**config.mk**
```make
export PLATFORM = ihp-sg13g2
export DESIGN_NAME = clkgen_profile_sequencer_flat
export DESIGN_NICKNAME = d
export VERILOG_FILES = /design/src/rtl/clkgen_profile_sequencer_if.sv /design/src/rtl/clkgen_profile_sequencer.sv /design/src/flat_wrapper.sv
export SDC_FILE = /design/constraint.sdc
export NUM_CORES = 1
export LEC_CHECK = 0
export BUFFER_PORTS_ARGS = -buffer_cell sg13g2_buf_2
export CORE_MARGIN = 24
export CORE_UTILIZATION = 30
export CTS_CLUSTER_SIZE = 5
export DETAILED_ROUTE_END_ITERATION = 8
export MAX_ROUTING_LAYER = Metal4
export PLACE_DENSITY_LB_ADDON = 0.3
export SLEW_MARGIN = 20
export SYNTH_ARGS = -nofsm -noshare
export SYNTH_HDL_FRONTEND = slang
export SYNTH_SLANG_ARGS = --single-unit
export TNS_END_PERCENT = 50
```
**constraint.sdc**
```tcl
create_clock -name clk -period 1.3 [get_ports clk]
set_input_delay 0.065 -clock clk [delete_from_list [all_inputs] [get_ports clk]]
set_output_delay 0.065 -clock clk [all_outputs]
set_load 0.02 [all_outputs]
```
**src/rtl/clkgen_profile_sequencer_if.sv**
```systemverilog
// ---------------------------------------------------------------------------
// clkgen_profile_sequencer_if
// Bundles the profile-table write port, the request port, the clock_generator
// control/status lines and the sequencer status outputs.
//   master : control side (host/button logic plus the clock_generator model)
//   slave  : the sequencer itself
// Signals:
//   prof_wr_en/idx/m/d/o  table write strobe, entry index and field values
//   req_next, req_sel     step / direct-select request pulses, req_idx target
//   cg_m/cg_d/cg_o        fields presented to the clock_generator
//   cg_start              clock_generator start strobe
//   cg_done, cg_locked    clock_generator program_done / locked
//   busy, cur_idx, error, retry_cnt, req_drop   sequencer status
// ---------------------------------------------------------------------------
interface clkgen_profile_sequencer_if #(
    parameter int IDX_W = 2,
    parameter int M_W   = 7,
    parameter int D_W   = 4,
    parameter int O_W   = 8
);
    logic             prof_wr_en;
    logic [IDX_W-1:0] prof_wr_idx;
    logic [M_W-1:0]   prof_wr_m;
    logic [D_W-1:0]   prof_wr_d;
    logic [O_W-1:0]   prof_wr_o;
    logic             req_next;
    logic             req_sel;
    logic [IDX_W-1:0] req_idx;
    logic [M_W-1:0]   cg_m;
    logic [D_W-1:0]   cg_d;
    logic [O_W-1:0]   cg_o;
    logic             cg_start;
    logic             cg_done;
    logic             cg_locked;
    logic             busy;
    logic [IDX_W-1:0] cur_idx;
    logic             error;
    logic [1:0]       retry_cnt;
    logic             req_drop;

    modport master (
        output prof_wr_en, prof_wr_idx, prof_wr_m, prof_wr_d, prof_wr_o,
        output req_next, req_sel, req_idx, cg_done, cg_locked,
        input  cg_m, cg_d, cg_o, cg_start, busy, cur_idx, error, retry_cnt, req_drop
    );

    modport slave (
        input  prof_wr_en, prof_wr_idx, prof_wr_m, prof_wr_d, prof_wr_o,
        input  req_next, req_sel, req_idx, cg_done, cg_locked,
        output cg_m, cg_d, cg_o, cg_start, busy, cur_idx, error, retry_cnt, req_drop
    );
endinterface

```
**src/rtl/clkgen_profile_sequencer.sv**
```systemverilog
// ---------------------------------------------------------------------------
// clkgen_profile_sequencer
// Reprograms the dynamic clock_generator from a writable table of
// NUM_PROFILES (M, D, O) profiles. A request (step or direct select) is
// accepted only when idle and the generator reports done; the selected
// fields are latched onto cg_m/cg_d/cg_o, cg_start is pulsed for START_LEN
// cycles, then a fresh done and lock are awaited. Each wait is bounded by
// TIMEOUT cycles; a timeout restarts the sequence up to MAX_RETRY times and
// then raises the sticky error flag.
// Ports:
//   clk    config clock
//   rst_n  asynchronous active-low reset
//   bus    clkgen_profile_sequencer_if.slave (table write, requests,
//          clock_generator interface, status)
// ---------------------------------------------------------------------------
module clkgen_profile_sequencer #(
    parameter int NUM_PROFILES = 4,
    parameter int IDX_W        = 2,
    parameter int M_W          = 7,
    parameter int D_W          = 4,
    parameter int O_W          = 8,
    parameter int START_LEN    = 7,
    parameter int TIMEOUT      = 65535,
    parameter int MAX_RETRY    = 2
) (
    input  logic                             clk,
    input  logic                             rst_n,
    clkgen_profile_sequencer_if.slave        bus
);
    localparam int TBL_W = (NUM_PROFILES > 1) ? $clog2(NUM_PROFILES) : 1;
    localparam int SL_W  = (START_LEN > 1) ? $clog2(START_LEN) : 1;
    localparam int TO_W  = (TIMEOUT > 1) ? $clog2(TIMEOUT) : 1;

    localparam logic [M_W-1:0] DEF_M = M_W'(7);
    localparam logic [D_W-1:0] DEF_D = D_W'(4);
    localparam logic [O_W-1:0] DEF_O = O_W'(100);

    typedef enum logic [1:0] {IDLE, START, WAIT_DONE, WAIT_LOCK} state_t;

    logic [M_W-1:0] tbl_m [NUM_PROFILES];
    logic [D_W-1:0] tbl_d [NUM_PROFILES];
    logic [O_W-1:0] tbl_o [NUM_PROFILES];

    state_t           state_q, state_d;
    logic [IDX_W-1:0] tgt_q, tgt_d;
    logic [IDX_W-1:0] cur_q, cur_d;
    logic [M_W-1:0]   m_q, m_d;
    logic [D_W-1:0]   d_q, d_d;
    logic [O_W-1:0]   o_q, o_d;
    logic [SL_W-1:0]  st_cnt_q, st_cnt_d;
    logic [TO_W-1:0]  to_cnt_q, to_cnt_d;
    logic             seen_low_q, seen_low_d;
    logic [1:0]       retry_q, retry_d;
    logic             err_q, err_d;
    logic             drop_q, drop_d;
    logic             start_q, busy_q;

    logic             any_req, sel_ok, wr_ok, to_hit, expire;
    logic [IDX_W-1:0] next_idx, sel_idx;
    logic [TBL_W-1:0] rd_idx;

    assign wr_ok    = int'(bus.prof_wr_idx) < NUM_PROFILES;
    assign any_req  = bus.req_sel | bus.req_next;
    assign sel_ok   = !bus.req_sel || (int'(bus.req_idx) < NUM_PROFILES);
    assign next_idx = (cur_q == IDX_W'(NUM_PROFILES - 1)) ? '0 : cur_q + IDX_W'(1);
    assign sel_idx  = bus.req_sel ? bus.req_idx : next_idx;
    assign rd_idx   = TBL_W'(sel_idx);
    assign to_hit   = (to_cnt_q == TO_W'(TIMEOUT - 1));

    always_ff @(posedge clk or negedge rst_n) begin
        if (!rst_n) begin
            for (int i = 0; i < NUM_PROFILES; i++) begin
                tbl_m[i] <= DEF_M;
                tbl_d[i] <= DEF_D;
                tbl_o[i] <= DEF_O;
            end
        end else if (bus.prof_wr_en && wr_ok) begin
            tbl_m[TBL_W'(bus.prof_wr_idx)] <= bus.prof_wr_m;
            tbl_d[TBL_W'(bus.prof_wr_idx)] <= bus.prof_wr_d;
            tbl_o[TBL_W'(bus.prof_wr_idx)] <= bus.prof_wr_o;
        end
    end

    always_comb begin
        state_d    = state_q;
        tgt_d      = tgt_q;
        cur_d      = cur_q;
        m_d        = m_q;
        d_d        = d_q;
        o_d        = o_q;
        st_cnt_d   = st_cnt_q;
        to_cnt_d   = to_cnt_q;
        // Remembers a low cg_done since START began so only a fresh
        // completion (fall then rise) advances WAIT_DONE.
        seen_low_d = seen_low_q | ~bus.cg_done;
        retry_d    = retry_q;
        err_d      = err_q;
        drop_d     = 1'b0;
        expire     = 1'b0;

        if (any_req && state_q != IDLE) drop_d = 1'b1;

        case (state_q)
            IDLE: begin
                if (any_req) begin
                    if (bus.cg_done && sel_ok) begin
                        tgt_d      = sel_idx;
                        m_d        = tbl_m[rd_idx];
                        d_d        = tbl_d[rd_idx];
                        o_d        = tbl_o[rd_idx];
                        retry_d    = 2'd0;
                        err_d      = 1'b0;
                        st_cnt_d   = SL_W'(START_LEN - 1);
                        seen_low_d = 1'b0;
                        state_d    = START;
                    end else begin
                        drop_d = 1'b1;
                    end
                end
            end
            START: begin
                if (st_cnt_q == '0) begin
                    to_cnt_d = '0;
                    state_d  = WAIT_DONE;
                end else begin
                    st_cnt_d = st_cnt_q - SL_W'(1);
                end
            end
            WAIT_DONE: begin
                if (bus.cg_done && seen_low_q) begin
                    to_cnt_d = '0;
                    state_d  = WAIT_LOCK;
                end else if (to_hit) begin
                    expire = 1'b1;
                end else begin
                    to_cnt_d = to_cnt_q + TO_W'(1);
                end
            end
            WAIT_LOCK: begin
                if (bus.cg_locked) begin
                    cur_d   = tgt_q;
                    state_d = IDLE;
                end else if (to_hit) begin
                    expire = 1'b1;
                end else begin
                    to_cnt_d = to_cnt_q + TO_W'(1);
                end
            end
            default: state_d = IDLE;
        endcase

        // Retry keeps the latched fields; only the start burst is replayed.
        if (expire) begin
            if (int'(retry_q) < MAX_RETRY) begin
                retry_d    = (retry_q == 2'd3) ? 2'd3 : retry_q + 2'd1;
                st_cnt_d   = SL_W'(START_LEN - 1);
                seen_low_d = 1'b0;
                state_d    = START;
            end else begin
                err_d   = 1'b1;
                state_d = IDLE;
            end
        end
    end

    // cg_start and busy are registered from the next state so they are
    // glitch-free and line up exactly with the START / non-IDLE states.
    always_ff @(posedge clk or negedge rst_n) begin
        if (!rst_n) begin
            state_q    <= IDLE;
            tgt_q      <= '0;
            cur_q      <= '0;
            m_q        <= DEF_M;
            d_q        <= DEF_D;
            o_q        <= DEF_O;
            st_cnt_q   <= '0;
            to_cnt_q   <= '0;
            seen_low_q <= 1'b0;
            retry_q    <= 2'd0;
            err_q      <= 1'b0;
            drop_q     <= 1'b0;
            start_q    <= 1'b0;
            busy_q     <= 1'b0;
        end else begin
            state_q    <= state_d;
            tgt_q      <= tgt_d;
            cur_q      <= cur_d;
            m_q        <= m_d;
            d_q        <= d_d;
            o_q        <= o_d;
            st_cnt_q   <= st_cnt_d;
            to_cnt_q   <= to_cnt_d;
            seen_low_q <= seen_low_d;
            retry_q    <= retry_d;
            err_q      <= err_d;
            drop_q     <= drop_d;
            start_q    <= (state_d == START);
            busy_q     <= (state_d != IDLE);
        end
    end

    assign bus.cg_m      = m_q;
    assign bus.cg_d      = d_q;
    assign bus.cg_o      = o_q;
    assign bus.cg_start  = start_q;
    assign bus.busy      = busy_q;
    assign bus.cur_idx   = cur_q;
    assign bus.error     = err_q;
    assign bus.retry_cnt = retry_q;
    assign bus.req_drop  = drop_q;
endmodule

```
**src/flat_wrapper.sv**
```systemverilog
// flat-port wrapper written by rule: the top's interface ports become plain ports
module clkgen_profile_sequencer_flat 
#(
    parameter int NUM_PROFILES = 4,
    parameter int IDX_W        = 2,
    parameter int M_W          = 7,
    parameter int D_W          = 4,
    parameter int O_W          = 8,
    parameter int START_LEN    = 7,
    parameter int TIMEOUT      = 65535,
    parameter int MAX_RETRY    = 2
)
  (clk, rst_n, bus_prof_wr_en, bus_prof_wr_idx, bus_prof_wr_m, bus_prof_wr_d, bus_prof_wr_o, bus_req_next, bus_req_sel, bus_req_idx, bus_cg_done, bus_cg_locked, bus_cg_m, bus_cg_d, bus_cg_o, bus_cg_start, bus_busy, bus_cur_idx, bus_error, bus_retry_cnt, bus_req_drop);
  clkgen_profile_sequencer_if #(.IDX_W(IDX_W), .M_W(M_W), .D_W(D_W), .O_W(O_W)) bus_i ();
  input  logic clk;
  input  logic rst_n;
  input wire logic [$bits(bus_i.prof_wr_en)-1:0] bus_prof_wr_en;
  input wire logic [$bits(bus_i.prof_wr_idx)-1:0] bus_prof_wr_idx;
  input wire logic [$bits(bus_i.prof_wr_m)-1:0] bus_prof_wr_m;
  input wire logic [$bits(bus_i.prof_wr_d)-1:0] bus_prof_wr_d;
  input wire logic [$bits(bus_i.prof_wr_o)-1:0] bus_prof_wr_o;
  input wire logic [$bits(bus_i.req_next)-1:0] bus_req_next;
  input wire logic [$bits(bus_i.req_sel)-1:0] bus_req_sel;
  input wire logic [$bits(bus_i.req_idx)-1:0] bus_req_idx;
  input wire logic [$bits(bus_i.cg_done)-1:0] bus_cg_done;
  input wire logic [$bits(bus_i.cg_locked)-1:0] bus_cg_locked;
  output wire logic [$bits(bus_i.cg_m)-1:0] bus_cg_m;
  output wire logic [$bits(bus_i.cg_d)-1:0] bus_cg_d;
  output wire logic [$bits(bus_i.cg_o)-1:0] bus_cg_o;
  output wire logic [$bits(bus_i.cg_start)-1:0] bus_cg_start;
  output wire logic [$bits(bus_i.busy)-1:0] bus_busy;
  output wire logic [$bits(bus_i.cur_idx)-1:0] bus_cur_idx;
  output wire logic [$bits(bus_i.error)-1:0] bus_error;
  output wire logic [$bits(bus_i.retry_cnt)-1:0] bus_retry_cnt;
  output wire logic [$bits(bus_i.req_drop)-1:0] bus_req_drop;
  assign bus_i.prof_wr_en = bus_prof_wr_en;
  assign bus_i.prof_wr_idx = bus_prof_wr_idx;
  assign bus_i.prof_wr_m = bus_prof_wr_m;
  assign bus_i.prof_wr_d = bus_prof_wr_d;
  assign bus_i.prof_wr_o = bus_prof_wr_o;
  assign bus_i.req_next = bus_req_next;
  assign bus_i.req_sel = bus_req_sel;
  assign bus_i.req_idx = bus_req_idx;
  assign bus_i.cg_done = bus_cg_done;
  assign bus_i.cg_locked = bus_cg_locked;
  assign bus_cg_m = bus_i.cg_m;
  assign bus_cg_d = bus_i.cg_d;
  assign bus_cg_o = bus_i.cg_o;
  assign bus_cg_start = bus_i.cg_start;
  assign bus_busy = bus_i.busy;
  assign bus_cur_idx = bus_i.cur_idx;
  assign bus_error = bus_i.error;
  assign bus_retry_cnt = bus_i.retry_cnt;
  assign bus_req_drop = bus_i.req_drop;
  clkgen_profile_sequencer #(.NUM_PROFILES(NUM_PROFILES), .IDX_W(IDX_W), .M_W(M_W), .D_W(D_W), .O_W(O_W), .START_LEN(START_LEN), .TIMEOUT(TIMEOUT), .MAX_RETRY(MAX_RETRY)) u_core (.clk(clk), .rst_n(rst_n), .bus(bus_i));
endmodule
```
== Yosys cells after proc, flatten, opt, wreduce, memory -nomap -nowiden ==
Cells that the tools add are included.
Word-level totals
  output and inout port bits: 27
  input port bits: 30
  register bits after elaboration: 127
  logic and storage cells: 122
Cells by class
  add/subtract/negate cells: 4
  bitwise logic cells: 5
  $lt $le $gt $ge: 4
  multiplexer cells: 63
  reduce and logical (&&, ||, !) cells: 11
  equal/unequal tests: 9
Operator list (count)
  16-bit two-way mux: 4
  16-bit one-hot mux with 3 select lines: 1
  32-bit bitwise mux: 1
  28-bit bitwise mux: 1
  2-bit two-way mux: 14
  8-bit two-way mux: 3
  7-bit two-way mux: 3
  1-bit two-way mux: 18
  16-bit by 1-bit adder with 16-bit output (second input constant): 1
  8-bit binary-select mux with 2-bit select: 1
  16-bit bitwise mux: 1
  8-bit demux with 2-bit select: 1
  16-bit == test (second input constant): 1
  3-bit two-way mux: 5
  7-bit binary-select mux with 2-bit select: 1
  7-bit demux with 2-bit select: 1
  4-bit two-way mux: 3
  4-bit binary-select mux with 2-bit select: 1
  4-bit demux with 2-bit select: 1
  2-bit == test (second input constant): 4
  2-bit one-hot mux with 4 select lines: 1
  3-bit greater-or-equal comparator (second input constant): 2
  2-bit NOT with 3-bit output: 2
  3-bit one-hot mux with 2 select lines: 1
  17 further kinds: 24

== Depth between registers and ports, before layout ==
Gate-level depths: netlist (run 1).
  word-level depth: 7
  gate-level depth with buffers: 7
  gate-level depth less buffers: 5

== Worst setup path after synthesis (run 1) ==
No wires, ideal clock.
  path type: flip-flop to flip-flop
  start: register u_core.cur_q[0], in the netlist u_core.bus.cur_idx[0]
  end: register u_core.d_q[3], in the netlist u_core.bus.cg_d[3]
  cell stages (with the launch flop): 7
  library setup time: 122 ps
  path buffers: 2
  clock period less this slack: 1238 ps
  path slack: 62 ps
  arrival: 1115 ps
  required time: 1178 ps
  cells stage by stage: dfrbpq_1 > xnor2_1 > o21ai_1 > buf_4 > buf_4 > mux4_1 > mux2_1
Between the ends
  longest elaborated chain between the ends: 7
  elaborated cells between the ends (all ways): 8
  classes of those cells: add/sub (1); eq/ne (1); mux (5); bitwise (1)
RTL lines
  start, declared: RTL line clkgen_profile_sequencer.sv:46  | logic [IDX_W-1:0] cur_q, cur_d;
  start signal, assigned: RTL line clkgen_profile_sequencer.sv:187  | cur_q <= cur_d;
  2-bit by 1-bit adder with 2-bit output / 2-bit == test (equally long branches): RTL line clkgen_profile_sequencer.sv:65  | assign next_idx = (cur_q == IDX_W'(NUM_PROFILES - 1)) ? '0 : cur_q + IDX_W'(1);
  2-bit two-way mux (*): RTL line clkgen_profile_sequencer.sv:65
  2-bit two-way mux (*): RTL line clkgen_profile_sequencer.sv:66  | assign sel_idx = bus.req_sel ? bus.req_idx : next_idx;
  2-bit NOT with 3-bit output (implied by the code) (*): RTL line clkgen_profile_sequencer.sv:109  | d_d = tbl_d[rd_idx];
  4-bit binary-select mux with 2-bit select (*): RTL line clkgen_profile_sequencer.sv:109
  4-bit two-way mux (implied by the code) (*) (2 in series): RTL line clkgen_profile_sequencer.sv:109
  end signal, assigned: RTL line clkgen_profile_sequencer.sv:174  | d_q <= DEF_D;
  end signal, assigned: RTL line clkgen_profile_sequencer.sv:189  | d_q <= d_d;
  end, declared: RTL line clkgen_profile_sequencer.sv:48  | logic [D_W-1:0] d_q, d_d;
Every way passes the cells marked *; elsewhere a longest branch is shown, timed or not. The select of a mux whose other input is x is not followed.
A chain may end at the register's enable or synchronous reset.

== Final worst setup path (run 1) ==
  start: register u_core.cur_q[1], in the netlist u_core.bus.cur_idx[1]
  end: register u_core.d_q[1], in the netlist u_core.bus.cg_d[1]
Same word-level chain as after synthesis.

==> metrics, run 1 <==
status=complete, but fails checks; failing checks=max-fanout violations; GP Congestion=just over 0.6; Arr. time, crit path=1450 ps; Max Clk Rate=829 MHz; CTS buffer count=49; # nets final=around 650; most frequent cells in the layout=127 x dfrbpq_1, 68 x buf_2, 67 x mux2_1; WL per Instance=around 30 um; Die ar.=about 54,000 um2; leakage=1380 nW; first-pass GRT wire length=a little under 30 mm; synth unique cells=31; type of the worst setup path=register to register; gr usage total=around 6.6%; critical path endpoint category=register; Setup WS post-layout=94.0 ps; HPWL Detailed=~14 mm; Syn Inst Count=around 450; CTS root buf=buf_8; Post-CTS Setup Inserts=0; Vias/cell=~6.2; port bufs=between 50 and 60; reg2reg setup slack=~94 ps; worst slew pin tran=a little over 300 ps; Rel. slew slack=between 80% and 90%; antenna violations before repair=0; min cycle time layout=about 1200 ps; Pre-antenna DRT Iters=4; worst path required time=roughly 1500 ps; setup TNS=0 ps; Worst VDD drop=13.8 mV; final wirelength=18.8 mm; crit path max fanout=8; DIE WIDTH=~230 um; reg2reg start=u_core.bus.cur_idx[1]; total number of vias=between 3k and 4k; Clk Latency, worst-skew pair=around 370 ps; most common cell after layout, fill and taps aside=dfrbpq_1; Syn. warnings=1; clk buf depth=3; CTS tree=done; RSZ-0062 raised after global routing=false; I/O pin count=57; well tap count=0; total power=about 15 mW; max-fanout violation count=1; Core Area=between 30,000 and 40,000 um2; share of cells above drive strength 1=between 20% and 30%; worst reg2reg path endpoint=u_core.bus.cg_d[1]; cell count after placement=roughly 550; Pwr per Cell Area=roughly 1100 nW/um2; critical path launch point type=register; initial DRC count=126; Final ANT Viol Nets=0; Hold Path Origin=bus_prof_wr_en; Worst Hold Class=input port to register; Min-Delay Endpoint=u_core.tbl_m[15]; fin util=between 30% and 40%; pin count of the biggest net entering global routing=17; clk sinks=about 130; Seq/Total Area, Yosys=about three fifths; Avg Cell Area, Syn=approximately 23 um2; fin crit share=92.8%; syn nets=approximately 480; DRC Markers=0; GRT Residual Overflow=0; Clk pin slew, worst setup/hold paths=20 ps; final instance count without filler cells=between 600 and 700; antenna diode count=0; synthesized flop and latch total=around 130; FF-to-FF path depth=6; final setup vio count=0; CTS H-tree depth=5; row count=48; max_cap viols=0; die span in y=between 200 and 250 um; Max Slew Vio Count=0; Fin. Hold Viols=0; Area Growth Syn to Fin=28.2%; Synth Cell Area=a little over 10,000 um2; vias in the first global route=between 4k and 5k; hold path depth=3; Initial Utilization=a little under a third; Worst Clk Skew=10.4 ps; pre-CTS WS=between 70 and 80 ps
-- logic make-up (layout without fill, tap and decap cells) --
group | after synthesis | count (layout) | share of synthesized area, %
XOR/XNOR | 12 | 12 | 1.70
multiplexers | 86 | 86 | 18.9
AND/OR/NAND/NOR | 114 | 114 | 9.71
flip-flops | 127 | 127 | 60.7
AO/OA/AOI/OAI | 60 | 60 | 5.51
buffers and inverters | 46 | 224 | 3.42
-- sequential cells by signal (all words and copies together) (netlist names), 2 cells and up --
signal,flops
u_core.bus.cg_m,7
u_core.to_cnt_q,16
u_core.tbl_o,32
u_core.bus.cg_o,8
u_core.tbl_m,28
u_core.state_q,2
u_core.bus.cur_idx,2
u_core.tgt_q,2
u_core.tbl_d,16
u_core.st_cnt_q,3
u_core.bus.retry_cnt,2
u_core.bus.cg_d,4
-- metal layers --
layer | up-vias | wire length (um) | GRT usage, %
Metal3 | 34 | 8710 | 8.04
Metal1 | 2066 | - | -
Metal4 | 0 | 198 | 0
Metal2 | 1760 | 9920 | 11.4
Metal5 | - | 0 | -
-- layout make-up --
class	instances	area [um2]
inverter	17	92.5
fill	2006	20300
multi-input combinational	272	3680
clock inverter	1	5.44
timing repair buffer	157	1620
clock buffer	49	1500
sequential	127	6220
-- how the worst max path moves through the flow --
stage	from	to	slack (ps)	cells after the start
after floorplan	u_core.bus.cur_idx[0]	u_core.bus.cg_d[3]	60	6
after global routing	u_core.to_cnt_q[10]	u_core.bus.retry_cnt[1]	9	5
final	u_core.bus.cur_idx[1]	u_core.bus.cg_d[1]	90	6
after global placement	u_core.to_cnt_q[10]	u_core.bus.retry_cnt[0]	100	5
after detailed placement	u_core.to_cnt_q[10]	u_core.bus.retry_cnt[0]	80	5
after CTS	u_core.to_cnt_q[10]	u_core.bus.retry_cnt[0]	70	5
-- per-stage QoR --
stage          hold WS (ps)  instance area [um2]
5_1_grt                27.8                13100
3_3_place_gp            236                11200
6_report               25.4                13100
2_1_floorplan           137                10200
3_5_place_dp            234                11200
4_1_cts                20.0                13100
-- what timing repair did --
item,CTS,global route
endpoints found under the setup margin,0,3
gates resized for setup,0,1
hold buffers,22,0
hold endpoints to repair,81,0
-- Yosys cell counts (all sizes together) --
cell,number,area (um2)
dfrbpq,127,6220
mux2,67,1220
o21ai,49,445
nand2,45,330
buf,29,258
mux4,19,724
nor2,19,138
inv,17,92.5
xnor2,12,174
nor3,9,81.6
nand3,8,72.6
nor4,7,87.1
nand2b,5,45.4
a21oi,4,36.3
a22oi,4,43.4
and2,4,36.3
nand3b,4,50.8
nor2b,4,36.3
a21o,2,25.4
and4,2,30.8
nand4,2,21.8
or4,2,29.0
a221oi,1,14.5
and3,1,12.7
or2,1,9.07
or3,1,12.7
-- report_power, final --
group	switching, mW	total [mW]	internal, mW
clock	1.42	5.06	3.64
combinational	1.21	2.68	1.47
sequential	0.333	6.82	6.49
-- critical path: stages, from the launching register on --
cell      delay [ps]
dfrbpq_1         190
xnor2_1          100
o21ai_1          220
buf_16           160
buf_16            90
mux4_1           210
mux2_1           110
(Power assumes the default switching activity.)
==> run 2, diff against run 1 <==
--- a/config.mk
+++ b/config.mk
@@ -5,11 +5,11 @@
 export SDC_FILE = /design/constraint.sdc
 export NUM_CORES = 1
 export LEC_CHECK = 0
-export BUFFER_PORTS_ARGS = -buffer_cell sg13g2_buf_2
 export CORE_MARGIN = 24
 export CORE_UTILIZATION = 30
 export CTS_CLUSTER_SIZE = 5
 export DETAILED_ROUTE_END_ITERATION = 8
+export DONT_BUFFER_PORTS = 1
 export MAX_ROUTING_LAYER = Metal4
 export PLACE_DENSITY_LB_ADDON = 0.3
 export SLEW_MARGIN = 20
==> run 2 against run 1 <==
Net effect:
- the run ends with negative hold slack, max-fanout violations unresolved
- global-route usage decreased by 0.17 points
- cell count fell by 13%
- clock power grew 0.8%
- sequential share of layout area grew 2.5 points
- die area unchanged
- non-clock buffer count down 79
- critical path type unchanged
- largest cell class unchanged
==> metrics, run 2 (synthesis gave the netlist of run 1 again) <==
reg2reg start=u_core.to_cnt_q[10]; DIE WIDTH=233 um; leakage=approximately 1400 nW; Regs by FF count=u_core.tbl_o x32, u_core.tbl_m x28; Pre-antenna DRT Iters=4; max_cap viols=0; CTS root buf=buf_8; Initial Utilization=between 30% and 40%; Reg area=between 6000 and 7000 um2; total number of vias=between 3k and 4k; well tap count=0; critical path launch point type=register; Fin. Hold Viols=94; Metal3 routed WL=around 8.6 mm; Core Area=approximately 33,000 um2; Clk pin slew, worst setup/hold paths=20 ps; crit path max fanout=6; critical path endpoint category=register; DR top layer=Metal4; Largest Register=u_core.tbl_o; pin count of the biggest net entering global routing=128; worst reg2reg path endpoint=u_core.bus.retry_cnt[1]; setup TNS=0 ps; Area Growth Syn to Fin=21.8%; Placed Area=10,500 um2; most common cell after layout, fill and taps aside=dfrbpq_1; max-fanout violation count=2; port bufs=0; gr usage total=6.43%; worst path required time=between 1500 and 2000 ps; fin crit share=95.3%; final setup vio count=0; status=complete, but fails checks; reg2reg setup slack=60 ps; vias in the first global route=3,960; Vias/cell=about 6.7; max FFs per register=32; Pwr per Cell Area=around 1100 nW/um2; Metal2 WL=~9.8 mm; RSZ-0062 raised after global routing=false; clk sinks=127; antenna diode count=0; final wirelength=18.6 mm; FF-to-FF path depth=5; Max Clk Rate=807 MHz; initial DRC count=90; Worst Hold Class=input port to asynchronous set/reset pin; I/O pin count=57; Final Cell Area=about 12,000 um2; antenna violations before repair=0; Worst Clk Skew=~4.3 ps; HPWL Detailed=approximately 13 mm; most frequent cells in the layout=127 x dfrbpq_1, 67 x mux2_1, 49 x o21ai_1; Clk Latency, worst-skew pair=roughly 360 ps; Routed Metal4 length=about 95 um; Max Slew Vio Count=0; fin util=37.3%; first-pass GRT wire length=around 29 mm; share of cells above drive strength 1=about an eighth; failing checks=negative hold slack, max-fanout violations; total power=between 10 and 15 mW; Arr. time, crit path=~1500 ps; WL per Instance=around 34 um; Final ANT Viol Nets=0; CTS buffer count=49; type of the worst setup path=register to register; CTS tree=done; # nets final=around 580; worst slew pin tran=around 470 ps; DRC Markers=0; Rel. slew slack=81.4%; Worst VDD drop=12.7 mV; GRT Residual Overflow=0; # fillers=~2.0k; Multi-input gate area=around 3700 um2; CTS H-tree depth=5; die span in y=233 um; row count=48; Die ar.=approximately 54,000 um2; clk buf depth=3; min cycle time layout=around 1200 ps; final hold slack=-166 ps; GP Congestion=about 0.6
run 2: timing repair:
item                                    CTS  global route
setup buffers                             0             4
hold endpoints to repair                206            34
endpoints found under the setup margin    0            10
hold buffers                             21             3
resized for setup                         0             2
run 2: layer usage:
| layer | up-vias | track usage [%] |
|---|---|---|
| Metal5 | - | - |
| Metal4 | 0 | 0 |
| Metal3 | 30 | 7.74 |
| Metal2 | 1728 | 11.2 |
| Metal1 | 1888 | - |
run 2: cell type report:
type	count	share of cell area, %
inverters	17	0.742
multi-input cells	272	29.6
flip-flops and latches	127	49.9
repair buffers	78	7.72
clock inverters	1	0.0436
clock buffers	49	12.1
run 2: report_power, final:
| group | switching, mW | internal (mW) | total (mW) |
|---|---|---|---|
| logic | 0.929 | 1.23 | 2.16 |
| registers | 0.492 | 6.49 | 6.99 |
| clock network | 1.45 | 3.64 | 5.10 |
run 2: stage by stage:
stage,setup WS (ps),std cells
detailed placement,41.8,466
floorplan,62.5,445
CTS,46.3,537
finish,60.5,544
global placement,84.4,466
global route,17.2,544
run 2: critical path, stage by stage, from the launching register on:
cell      delay [ps]
dfrbpq_1         210
and4_2           220
nand3_1          180
nor4_2           310
nand2_1          110
o21ai_1           80
run 2: worst max path at each step:
stage	start	to	slack (ps)
floorplan	u_core.bus.cur_idx[0]	u_core.bus.cg_d[3]	60
global placement	u_core.to_cnt_q[10]	u_core.bus.retry_cnt[0]	80
detailed placement	u_core.to_cnt_q[10]	u_core.bus.retry_cnt[0]	40
CTS	u_core.to_cnt_q[10]	u_core.bus.retry_cnt[0]	50
global route	u_core.state_q[0]	u_core.to_cnt_q[14]	20
finish	u_core.to_cnt_q[10]	u_core.bus.retry_cnt[1]	60
==> run 3, diff against run 2 <==
==> constraint.sdc (replaced) <==
create_clock -name clk -period 1.5 [get_ports clk]
set_input_delay 0.075 -clock clk [delete_from_list [all_inputs] [get_ports clk]]
set_output_delay 0.075 -clock clk [all_outputs]
set_load 0.02 [all_outputs]
==> run 3 against run 2 <==
Net effect:
- global-route usage down 0.054 points
- largest cell class unchanged
- via count decreased by 1.3%
- the run still ends with negative hold slack, max-fanout violations unresolved
- maximum frequency fell by 4.5%
- wire length fell by 2.3%
- sequential share of layout area increased by 0.61 points
- die area unchanged
- critical path type unchanged
- register-to-register slack improved by 140 ps
- total power decreased by 14%
- critical endpoint is now u_core.bus.retry_cnt[0]
- clock power is 14% lower
==> metrics, run 3 (synthesis gave the netlist of run 1 again) <==
Clk Latency, worst-skew pair=between 300 and 400 ps; gr usage total=6.37%; critical path's top delay family=simple AND/OR/NAND/NOR gates; FF-to-FF path depth=5; DRC Markers=0; max_cap viols=0; worst slew pin tran=466 ps; total number of vias=3,598; vias in the first global route=around 4.0k; GP Congestion=0.620; Worst setup startpoint=u_core.to_cnt_q[10]; Metal4 Usage GRT=0%; fin util=between 30 and 40%; CTS H-tree depth=5; pin count of the biggest net entering global routing=128; Largest Register=u_core.tbl_o; grt Metal3 use=7.89%; antenna diode count=0; setup TNS=0 ps; worst reg2reg path endpoint=u_core.bus.retry_cnt[0]; Slowest-stage cell, CP=or4_1; Max Clk Rate=between 700 and 800 MHz; critical path endpoint category=register; Clk pin slew, worst setup/hold paths=around 20 ps; antenna violations before repair=0; Fin. Hold Viols=between 100 and 150; Worst Clk Skew=around 3.5 ps; Rel. slew slack=roughly 80%; reg2reg start=u_core.to_cnt_q[10]; # nets final=565; final hold slack=-155 ps; type of the worst setup path=register to register; Worst Hold Class=input port to asynchronous set/reset pin; I/O pin count=57; failing checks=negative hold slack, max-fanout violations; Worst VDD drop=19.6 mV; Max Slew Vio Count=0; most common cell after layout, fill and taps aside=dfrbpq_1; status=complete, but fails checks; min cycle time layout=approximately 1300 ps; share of cells above drive strength 1=between 10% and 20%; Regs by FF count=u_core.tbl_o x32, u_core.tbl_m x28; CP bufs+invs=0; Arr. time, crit path=about 1500 ps; most frequent cells in the layout=127 x dfrbpq_1, 67 x mux2_1, 49 x o21ai_1; clk sinks=around 130; final wirelength=about 18 mm; ordered cell list for the critical path=and4_2, nand3_1, or4_1, and2_1, a21o_1; CTS buffer count=49; GRT Residual Overflow=0; Setup WS post-layout=between 200 and 250 ps; Die ar.=between 50,000 and 60,000 um2; Setup crit end=u_core.bus.retry_cnt[0]; initial DRC count=around 140; max FFs per register=32; Core Area=33,400 um2; critical path launch point type=register; DIE WIDTH=roughly 230 um; clk buf depth=3; CTS tree=done; cells resized by post-CTS repair=0; Pre-antenna DRT Iters=4; RSZ-0062 raised after global routing=false; total power=between 10 and 15 mW; # fillers=2,029; cell count after placement=459; port bufs=0; Initial Utilization=30.6%; final instance count without filler cells=approximately 530; HPWL Detailed=12.2 mm; max-fanout violation count=2; reg2reg setup slack=approximately 200 ps; Area Growth Syn to Fin=20.3%; well tap count=0; crit path max fanout=5; CP max stage delay=around 290 ps; fin crit share=approximately 87%; row count=48; die span in y=about 230 um; final setup vio count=0; Post-CTS Setup Inserts=0; worst path required time=approximately 1800 ps; critical path depth=5; CTS root buf=buf_8; Vias/cell=roughly 6.7; WL per Instance=around 34 um; hold buffers post-CTS=22; gr busiest metal=Metal2; Metal2 Track Usage GR=roughly 11%; Final ANT Viol Nets=0; Pwr per Cell Area=around 1000 nW/um2; leakage=between 1000 and 1500 nW; first-pass GRT wire length=28.5 mm; pre-CTS WS=~210 ps
[run 3: cell types whose count changed in the layout (fill, tap and decap cells not counted), sizes merged]
cell,previous run,this run
buf,105,94
dlygate4sd3,22,23
[run 3: layer usage]
metal	vias to the layer above	wire, um
Metal5	-	0
Metal3	20	8500
Metal1	1883	-
Metal2	1695	9580
Metal4	0	48
[run 3: how the worst min path moves through the flow]
stage	to	slack (ps)
floorplan	u_core.bus.req_drop	150
global placement	u_core.bus.req_drop	150
detailed placement	u_core.bus.req_drop	150
CTS	u_core.tbl_m[2]	-140
global route	u_core.bus.cg_o[6]	-40
finish	u_core.tbl_m[14]	-150
[run 3: worst reg2reg max path, stage delays in order (launching register included)]
cell and delay [ps]:
dfrbpq_1 210, and4_2 220, nand3_1 210, or4_1 290, and2_1 140, a21o_1 130
[run 3: power by group]
part	internal [mW]	switching (mW)
Sequential	5.63	0.431
Clock	3.16	1.25
Combinational	0.996	0.787
[run 3: metrics by stage]
step           hold slack [ps]  instance area, um2
3_5_place_dp               152               10400
4_1_cts                   -140               12200
3_3_place_gp               154               10400
5_1_grt                  -35.7               12300
6_report                  -155               12300
2_1_floorplan              147               10200
[run 3: cell type report]
type                            count  area [um2]  area share [%]
Sequential cell                   127        6220            50.5
Clock buffer                       49        1500            12.2
Multi-Input combinational cell    272        3670            29.8
Clock inverter                      1        5.44          0.0442
Inverter                           17        92.5           0.751
Timing Repair Buffer               68         831            6.74
